--- src/rtl/fifo_wr_arbiter.sv ---
// fifo_wr_arbiter: round-robin arbiter that multiplexes NREQ producers onto
// the write port of a single shared fifo. Multi-beat bursts (closed by
// req_last) hold the grant until their final beat so they never interleave.
//
// state  | meaning
// -------+-----------------------------------------------------------------
// IDLE   | no burst open; winner picked combinationally, searching from rr_ptr
// LOCKED | burst open; owner keeps the write port until its last beat lands
module fifo_wr_arbiter #(
  parameter int NREQ   = 4,
  parameter int DWIDTH = 8,
  parameter int IDW    = $clog2(NREQ)
) (
  input  logic                     clk,
  input  logic                     rst_n,
  input  logic [NREQ-1:0]          req_valid,
  input  logic [NREQ-1:0]          req_last,
  input  logic [NREQ*DWIDTH-1:0]   req_data,
  output logic [NREQ-1:0]          req_ready,
  input  logic [NREQ-1:0]          req_mask,
  input  logic                     fifo_full,
  output logic                     fifo_wr_en,
  output logic [DWIDTH-1:0]        fifo_din,
  output logic [IDW-1:0]           grant_id,
  output logic                     busy
);

  typedef enum logic {
    IDLE   = 1'b0,
    LOCKED = 1'b1
  } st_t;

  st_t            st, st_nxt;
  logic [IDW-1:0] rr_ptr, rr_ptr_nxt;
  logic [IDW-1:0] owner, owner_nxt;

  logic [NREQ-1:0] elig;
  logic            elig_any;
  logic [IDW-1:0]  win;
  logic [IDW-1:0]  sel;
  logic            sel_def;
  logic            sel_vld;
  logic            sel_last;
  logic            acc;

  // Modulo-NREQ increment; explicit wrap keeps non-power-of-2 NREQ legal.
  function automatic logic [IDW-1:0] idx_inc(input logic [IDW-1:0] v);
    if (v == IDW'(NREQ - 1)) begin
      return '0;
    end
    return v + IDW'(1);
  endfunction

  // Round-robin search: first eligible index starting at rr_ptr, wrapping.
  always_comb begin
    logic [IDW:0] cand;
    elig     = req_valid & req_mask;
    elig_any = 1'b0;
    win      = '0;
    cand     = '0;
    for (int k = 0; k < NREQ; k++) begin
      cand = {1'b0, rr_ptr} + (IDW+1)'(k);
      if (cand >= (IDW+1)'(NREQ)) begin
        cand = cand - (IDW+1)'(NREQ);
      end
      if (!elig_any && elig[cand[IDW-1:0]]) begin
        elig_any = 1'b1;
        win      = cand[IDW-1:0];
      end
    end
  end

  // Current selection: locked owner wins unconditionally; while reset is held
  // the write port is kept quiet even if producers still present valid.
  always_comb begin
    sel     = '0;
    sel_def = 1'b0;
    sel_vld = 1'b0;
    if (st == LOCKED) begin
      sel     = owner;
      sel_def = 1'b1;
      sel_vld = req_valid[owner];
    end else begin
      sel     = win;
      sel_def = elig_any;
      sel_vld = elig_any;
    end
    if (!rst_n) begin
      sel     = '0;
      sel_def = 1'b0;
      sel_vld = 1'b0;
    end
    sel_last = req_last[sel];
    acc      = sel_vld & ~fifo_full;
  end

  // Write-port and handshake outputs, all combinational from state + inputs.
  always_comb begin
    req_ready  = '0;
    fifo_din   = '0;
    fifo_wr_en = acc;
    grant_id   = sel_def ? sel : '0;
    busy       = (st == LOCKED);
    for (int i = 0; i < NREQ; i++) begin
      if (sel_def && (sel == IDW'(i))) begin
        fifo_din     = req_data[i*DWIDTH +: DWIDTH];
        req_ready[i] = acc;
      end
    end
  end

  // Next-state: only an accepted beat moves the arbiter.
  always_comb begin
    st_nxt     = st;
    rr_ptr_nxt = rr_ptr;
    owner_nxt  = owner;
    if (acc) begin
      unique case (st)
        IDLE: begin
          if (sel_last) begin
            rr_ptr_nxt = idx_inc(sel);
          end else begin
            st_nxt    = LOCKED;
            owner_nxt = sel;
          end
        end
        LOCKED: begin
          if (sel_last) begin
            st_nxt     = IDLE;
            rr_ptr_nxt = idx_inc(owner);
          end
        end
        default: begin
          st_nxt = IDLE;
        end
      endcase
    end
  end

  // State register with asynchronous active-low reset.
  always_ff @(posedge clk or negedge rst_n) begin
    if (!rst_n) begin
      st     <= IDLE;
      rr_ptr <= '0;
      owner  <= '0;
    end else begin
      st     <= st_nxt;
      rr_ptr <= rr_ptr_nxt;
      owner  <= owner_nxt;
    end
  end

endmodule

--- config.mk ---
export PLATFORM = ihp-sg13g2
export DESIGN_NAME = fifo_wr_arbiter
export DESIGN_NICKNAME = d
export VERILOG_FILES = /design/src/rtl/fifo_wr_arbiter.sv
export SDC_FILE = /design/constraint.sdc
export NUM_CORES = 1
export LEC_CHECK = 0
export BUFFER_PORTS_ARGS = -buffer_cell sg13g2_buf_2
export CAP_MARGIN = 40
export CELL_PAD_IN_SITES_DETAIL_PLACEMENT = 1
export CELL_PAD_IN_SITES_GLOBAL_PLACEMENT = 1
export CORE_AREA = 18 18 86 89
export CTS_BUF_LIST = sg13g2_buf_4
export DETAILED_ROUTE_END_ITERATION = 16
export DIE_AREA = 0 0 104 107
export GPL_TIMING_DRIVEN = 0
export PLACE_DENSITY_LB_ADDON = 0.08
export SLEW_MARGIN = 20
export SYNTH_ARGS = -nofsm -noshare
export SYNTH_HDL_FRONTEND = slang
export SYNTH_SLANG_ARGS = --single-unit
--- constraint.sdc ---
create_clock -name clk -period 3.9 [get_ports clk]
set_clock_uncertainty 0.15 [all_clocks]
set_input_delay 0.78 -clock clk [delete_from_list [all_inputs] [get_ports clk]]
set_output_delay 0.78 -clock clk [all_outputs]
set_load 0.005 [all_outputs]
==> impl_metrics.yaml, run 1 <==
status:
  outcome: "complete, no violations"
critical_path:
  worst_path_max_delay_cell: "sg13g2_buf_1"
  critPathRequiredTime_ns: 2.97
  arrival_ns: 2.34
  critical_path.startpoint_type: "input pin"
  timing.critical_path.to_type: "output port"
  reg2regPathDepth: 10
  crit_path_cell_trace: "buf_2, and2_1, a21o_1, a21oi_2, mux2_2, buf_8, buf_1, buf_8, buf_1, nand3_1, o21ai_1, mux2_1, buf_2"
  worst-path-max-fanout: 8
  critical_path.reg2reg.startpoint: "rr_ptr[1]"
  worstSetupPathType: "input pin to output port"
  crit_path_max_incr_delay_ns: 0.22
  reg2reg_setup_slack_ns: 2.15
  rr_endpoint: "owner[1]"
global_routing:
  overflow: 0
  grt_start_max_net_pins: 9
  antenna_found_initial: 0
  grt_first_pass_wirelength_um: 8424
  grt_util_all_layers_pct: 6.937
  first_global_vias: 1240
power:
  power.ir.vdd_worst_mv: 1.239
  p_leak_nw: 139.3
  power_density_mw_per_mm2: 218.0
drt:
  firstDrtPassIters: 4
  routed-via-count: 1087
  initialDrtViolationCount: 60
  postRouteAntennaNets: 0
  drt-wirelength-per-cell_um: 28.14
  drt-total-wl_um: 5403
  vias_per_cell: 5.661
  drc: 0
worst_hold_path:
  number_of_cells_on_the_worst_hold_path: 1
  worstHoldStart: "rr_ptr[0]"
  min-delay-path-class: "flip-flop to flip-flop"
  hold_end: "rr_ptr[0]"
sta:
  fin_setup_tns_ns: 0
  tmin_final_ns: 3.272
  finalMaxSlewViolations: 0
  slew_worst_pin_ns: 0.2527
  max_fanout_violation_count: 0
  max-slew-margin-rel_pct: 89.92
  final-hold-violation-count: 0
  final.period_utilization_pct: 83.89
  final-setup-viol-count: 0
  max_freq_mhz: 305.6
  rsz0062_at_grt: "no"
logic_synthesis:
  yosysSeqAreaShare_pct: 15.72
  netlist_area_sq_mm: 0.001559
  yosys_register_bits: 5
  synth_most_common_cell: "sg13g2_mux2_1"
  synth.avg_cell_area_sq_um: 13.10
  synth_largest_area_cell: "sg13g2_mux2_1"
  count_of_different_cell_masters_after_synthesis: 32
  synth_top_area_share_pct: 22.12
  synth_nets: 166
  ys_top_cells_by_area: "sg13g2_mux2_1 (22%), sg13g2_dfrbpq_1 (16%), sg13g2_o21ai_1 (8.7%)"
  yosys_warnings: 1
  cells_after_synth: 119
  synthTopCellsByCount: "sg13g2_mux2_1 (19), sg13g2_o21ai_1 (15), sg13g2_nand2_1 (11), sg13g2_nand3_1 (11)"
  synthFlopType: "sg13g2_dfrbpq_1"
die:
  chipWidth_um: 104
  rows: 18
  die_footprint_sq_mm: 0.01113
  floorplan.initialDensity_pct: 33.85
  die_h_um: 107
  n_tap_cell: 0
  fp.coreArea_sq_mm: 0.004605
  pin_count: 63
placed_design:
  place_congestion: 0.5332
  hpwl_um: 4646
  postPlaceCellArea_sq_mm: 0.002172
  placedCellCount: 188
  io_buffer_count: 62
layout:
  drive_above_1_share_pct: 40.10
  area_overhead_of_the_layout_relative_to_synthesis_pct: 42.49
  finish.net_count: 240
  num_antenna_cells: 0
  postLayoutCoreUtil_pct: 48.23
  fin_cells: 192
  postLayoutCellArea_sq_mm: 0.002221
clocking:
  cts.sink_count: 5
  cts.repair.resized: 0
  ctsRootBufferMaster: "sg13g2_buf_4"
  cts_max_path_buffers: 2
  post_cts_setup_inserts: 0
  postCtsHoldBufs: 0
  cts_inserted_buffers: 3
  clkTransAtPathRegs_ns: 0.03
  clock_tree_from_tritoncts: "done"
  clk-insertion-delay-late_ns: 0.16
  cts.htree.levels: 1
flow_run:
  cap_viol_max_count: 0
## critical path: cells and delay by family
| kind | cells | cell delay [ns] |
|---|---|---|
| AOI/OAI and AO/OA | 3 | 0.30 |
| and+or+nand+nor | 2 | 0.19 |
| buffers and inverters | 6 | 0.77 |
| muxes | 2 | 0.29 |
## layout by cell type, fill, tap and decap left out, types with 2 or more instances in the layout
cell type,Yosys,routed
sg13g2_a21o_1,2,2
sg13g2_a21oi_1,3,3
sg13g2_a21oi_2,2,2
sg13g2_a221oi_1,2,2
sg13g2_a22oi_1,3,3
sg13g2_and2_1,5,5
sg13g2_and3_1,2,2
sg13g2_buf_1,0,7
sg13g2_buf_2,1,63
sg13g2_buf_4,2,5
sg13g2_buf_8,2,2
sg13g2_dfrbpq_1,5,5
sg13g2_inv_1,6,7
sg13g2_mux2_1,19,19
sg13g2_nand2_1,11,11
sg13g2_nand2b_1,3,3
sg13g2_nand3_1,11,11
sg13g2_nand3b_1,2,2
sg13g2_nor2_1,6,6
sg13g2_nor2b_1,2,2
sg13g2_nor3_1,3,3
sg13g2_o21ai_1,15,15
sg13g2_or2_1,2,2
## cell type report
| cell class | instances | area, sq um |
|---|---|---|
| buffer | 5 | 85.28 |
| clock buffer | 3 | 43.55 |
| clock inverter | 1 | 5.443 |
| fill | 376 | 2384 |
| inverter | 7 | 39.92 |
| multi-input combinational | 102 | 1188 |
| sequential | 5 | 244.9 |
| timing repair buffer | 69 | 613.3 |
## per-stage QoR
step | power, mW | hold WS, ns | worst slack (ns)
after detailed placement | 0.4448 | 0.2153 | 0.5996
after CTS | 0.4882 | 0.2233 | 0.5964
after floorplan | 0.3337 | 0.1695 | 1.340
final | 0.4841 | 0.2216 | 0.6282
after global placement | 0.4250 | 0.2064 | 1.076
after global routing | 0.5255 | 0.2500 | 0.4549
## cells by family after synthesis
family | share of synthesized area (%)
AO/OA/AOI/OAI | 17.92
AND/OR/NAND/NOR | 30.62
buffers and inverters | 8.033
flip-flops | 15.72
XOR/XNOR | 1.863
multiplexers | 25.85
## power breakdown
group          total (mW)  switching, mW  internal [mW]
Sequential          0.121         0.0248         0.0958
Combinational       0.321          0.139          0.182
Clock              0.0423         0.0135         0.0287
Total               0.484          0.177          0.307
## worst max-delay path by stage
stage	start	end	slack, ns	depth (start not counted)
2_1_floorplan	req_mask[3]	fifo_din[0]	1.34	8
3_3_place_gp	req_valid[1]	fifo_din[0]	1.08	10
3_5_place_dp	req_valid[0]	fifo_din[3]	0.60	13
4_1_cts	req_valid[0]	fifo_din[3]	0.60	13
5_1_grt	req_valid[0]	fifo_din[4]	0.45	13
6_report	req_valid[0]	fifo_din[3]	0.63	13
## metal layers
metal   track usage, %  routed length (um)
Metal4               0                 100
Metal5               0                   0
Metal3           10.07                2280
Metal2           19.04                3022
## flip-flops by register name, summed over array words and instances, names as in the netlist
register  count
owner         2
busy          1
rr_ptr        2
Note: power is estimated with default switching activity, not from simulation.
==> inputs of run 2 (changes only) <==
Settings changed: CORE_AREA 18 18 86 89 to 18 18 93 96, DIE_AREA 0 0 104 107 to 0 0 111 114.
Clock period 3.9 ns to 2.8 ns, I/O delays scaled along.
==> impl_metrics.yaml, run 2 (synthesis results as in run 1) <==
layout:
  area_overhead_of_the_layout_relative_to_synthesis_pct: 42.72
  layout_commonest_cell: "sg13g2_buf_2"
  fin_cells: 192
  finish.net_count: 240
  num_antenna_cells: 0
  drive_above_1_share_pct: 41.15
  nFillCells: 441
  layout.cells.most_common_list: "sg13g2_buf_2 (65), sg13g2_mux2_1 (19), sg13g2_o21ai_1 (15)"
worst_hold_path:
  number_of_cells_on_the_worst_hold_path: 1
  hold_end: "rr_ptr[0]"
  min-delay-path-class: "flip-flop to flip-flop"
  worstHoldStart: "rr_ptr[0]"
drt:
  firstDrtPassIters: 3
  drt-wirelength-per-cell_um: 27.87
  vias_per_cell: 5.495
  routed-via-count: 1055
  postRouteAntennaNets: 0
  initialDrtViolationCount: 23
  drt-total-wl_um: 5351
  drc: 0
die:
  die_footprint_sq_mm: 0.01265
  pin_count: 63
  n_tap_cell: 0
  rows: 20
  die_h_um: 114
  chipWidth_um: 111
  floorplan.initialDensity_pct: 27.71
  fp.coreArea_sq_mm: 0.005625
critical_path:
  worst-path-max-fanout: 8
  critPathRequiredTime_ns: 2.09
  critical_path.reg2reg.startpoint: "busy"
  worstSetupStartpoint: "req_valid[0]"
  critical_path.startpoint_type: "input pin"
  worstSetupPathType: "input pin to output port"
  reg2reg_setup_slack_ns: 1.14
  arrival_ns: 1.94
  timing.critical_path.to_type: "output port"
  reg2regPathDepth: 8
  rr_endpoint: "rr_ptr[1]"
placed_design:
  io_buffer_count: 62
  placedCellCount: 188
  hpwl_um: 4602
  place_congestion: 0.5713
sta:
  slew_worst_pin_ns: 0.2238
  final.period_utilization_pct: 94.82
  finalMaxSlewViolations: 0
  max_fanout_violation_count: 0
  final-hold-violation-count: 0
  rsz0062_at_grt: "no"
  final-setup-viol-count: 0
  max-slew-margin-rel_pct: 91.08
  tmin_final_ns: 2.655
  max_freq_mhz: 376.7
global_routing:
  first_global_vias: 1233
  grt_util_all_layers_pct: 6.167
  grt_start_max_net_pins: 9
  overflow: 0
  grt_first_pass_wirelength_um: 8539
  antenna_found_initial: 0
clocking:
  ctsRootBufferMaster: "sg13g2_buf_4"
  clkTransAtPathRegs_ns: 0.03
  cts_max_path_buffers: 2
  clock_tree_from_tritoncts: "done"
  cts.sink_count: 5
  cts.htree.levels: 1
  cts.repair.resized: 1
  clk-insertion-delay-late_ns: 0.16
  cts_inserted_buffers: 3
  post_cts_setup_inserts: 0
  postCtsHoldBufs: 0
status:
  outcome: "complete, no violations"
power:
  power_density_mw_per_mm2: 303.5
  total_chip_power_uw: 675.1
  p_leak_nw: 207.9
  power.ir.vdd_worst_mv: 1.973
flow_run:
  cap_viol_max_count: 0
-- run 2: cell count changes in the layout (fill, tap and decap cells not counted) --
| cell | change |
|---|---|
| sg13g2_buf_1 | -2 |
| sg13g2_buf_2 | +2 |
-- run 2: power breakdown --
part / internal (mW) / total, mW / switching, mW
sequential: 0.133 / 0.167 / 0.0338
combinational: 0.257 / 0.449 / 0.192
clock: 0.0400 / 0.0590 / 0.0188
-- run 2: worst max-delay path, stage by stage --
cell	delay, ns
sg13g2_buf_2	0.08
sg13g2_and2_1	0.07
sg13g2_a21o_1	0.11
sg13g2_a21oi_2	0.12
sg13g2_mux2_2	0.17
sg13g2_buf_8	0.08
sg13g2_buf_2	0.15
sg13g2_buf_8	0.11
sg13g2_buf_2	0.12
sg13g2_nand3_1	0.10
sg13g2_o21ai_1	0.06
sg13g2_mux2_1	0.12
sg13g2_buf_2	0.07
-- run 2: cell type report --
| class | count | area [sq um] | area share [%] |
|---|---|---|---|
| multi-input cells | 102 | 1188 | 53.43 |
| flip-flops and latches | 5 | 244.9 | 11.01 |
| clock inverters | 1 | 5.443 | 0.2447 |
| clock buffers | 3 | 43.55 | 1.958 |
| inverters | 7 | 39.92 | 1.794 |
| plain buffers | 5 | 85.28 | 3.834 |
| repair buffers | 69 | 616.9 | 27.73 |
-- run 2: worst max path at each step --
stage                       end
finish              fifo_din[5]
global route        fifo_din[5]
CTS                 fifo_din[5]
detailed placement  fifo_din[5]
global placement    fifo_din[0]
floorplan           fifo_din[0]
-- run 2: through the flow --
step | setup slack (ns) | setup TNS [ns] | utilization (%) | hold slack (ns) | cell area [sq um]
after CTS | 0.05804 | 0 | 39.52 | 0.2143 | 2223
final | 0.1451 | 0 | 39.55 | 0.2103 | 2224
after global placement | 0.3876 | 0 | 37.71 | 0.2111 | 2121
after floorplan | 0.6798 | 0 | - | 0.1695 | 1559
after global routing | 0.01158 | 0 | 39.55 | 0.2272 | 2224
after detailed placement | -0.04725 | -0.1972 | 38.61 | 0.2060 | 2172
-- run 2: routing by layer --
layer	routed length, um	track usage, %	share of wire, %	vias up
Metal4	0	0	0	0
Metal1	-	-	-	582
Metal5	0	0	0	-
Metal3	2334	9.212	44	0
Metal2	3017	16.54	56	473
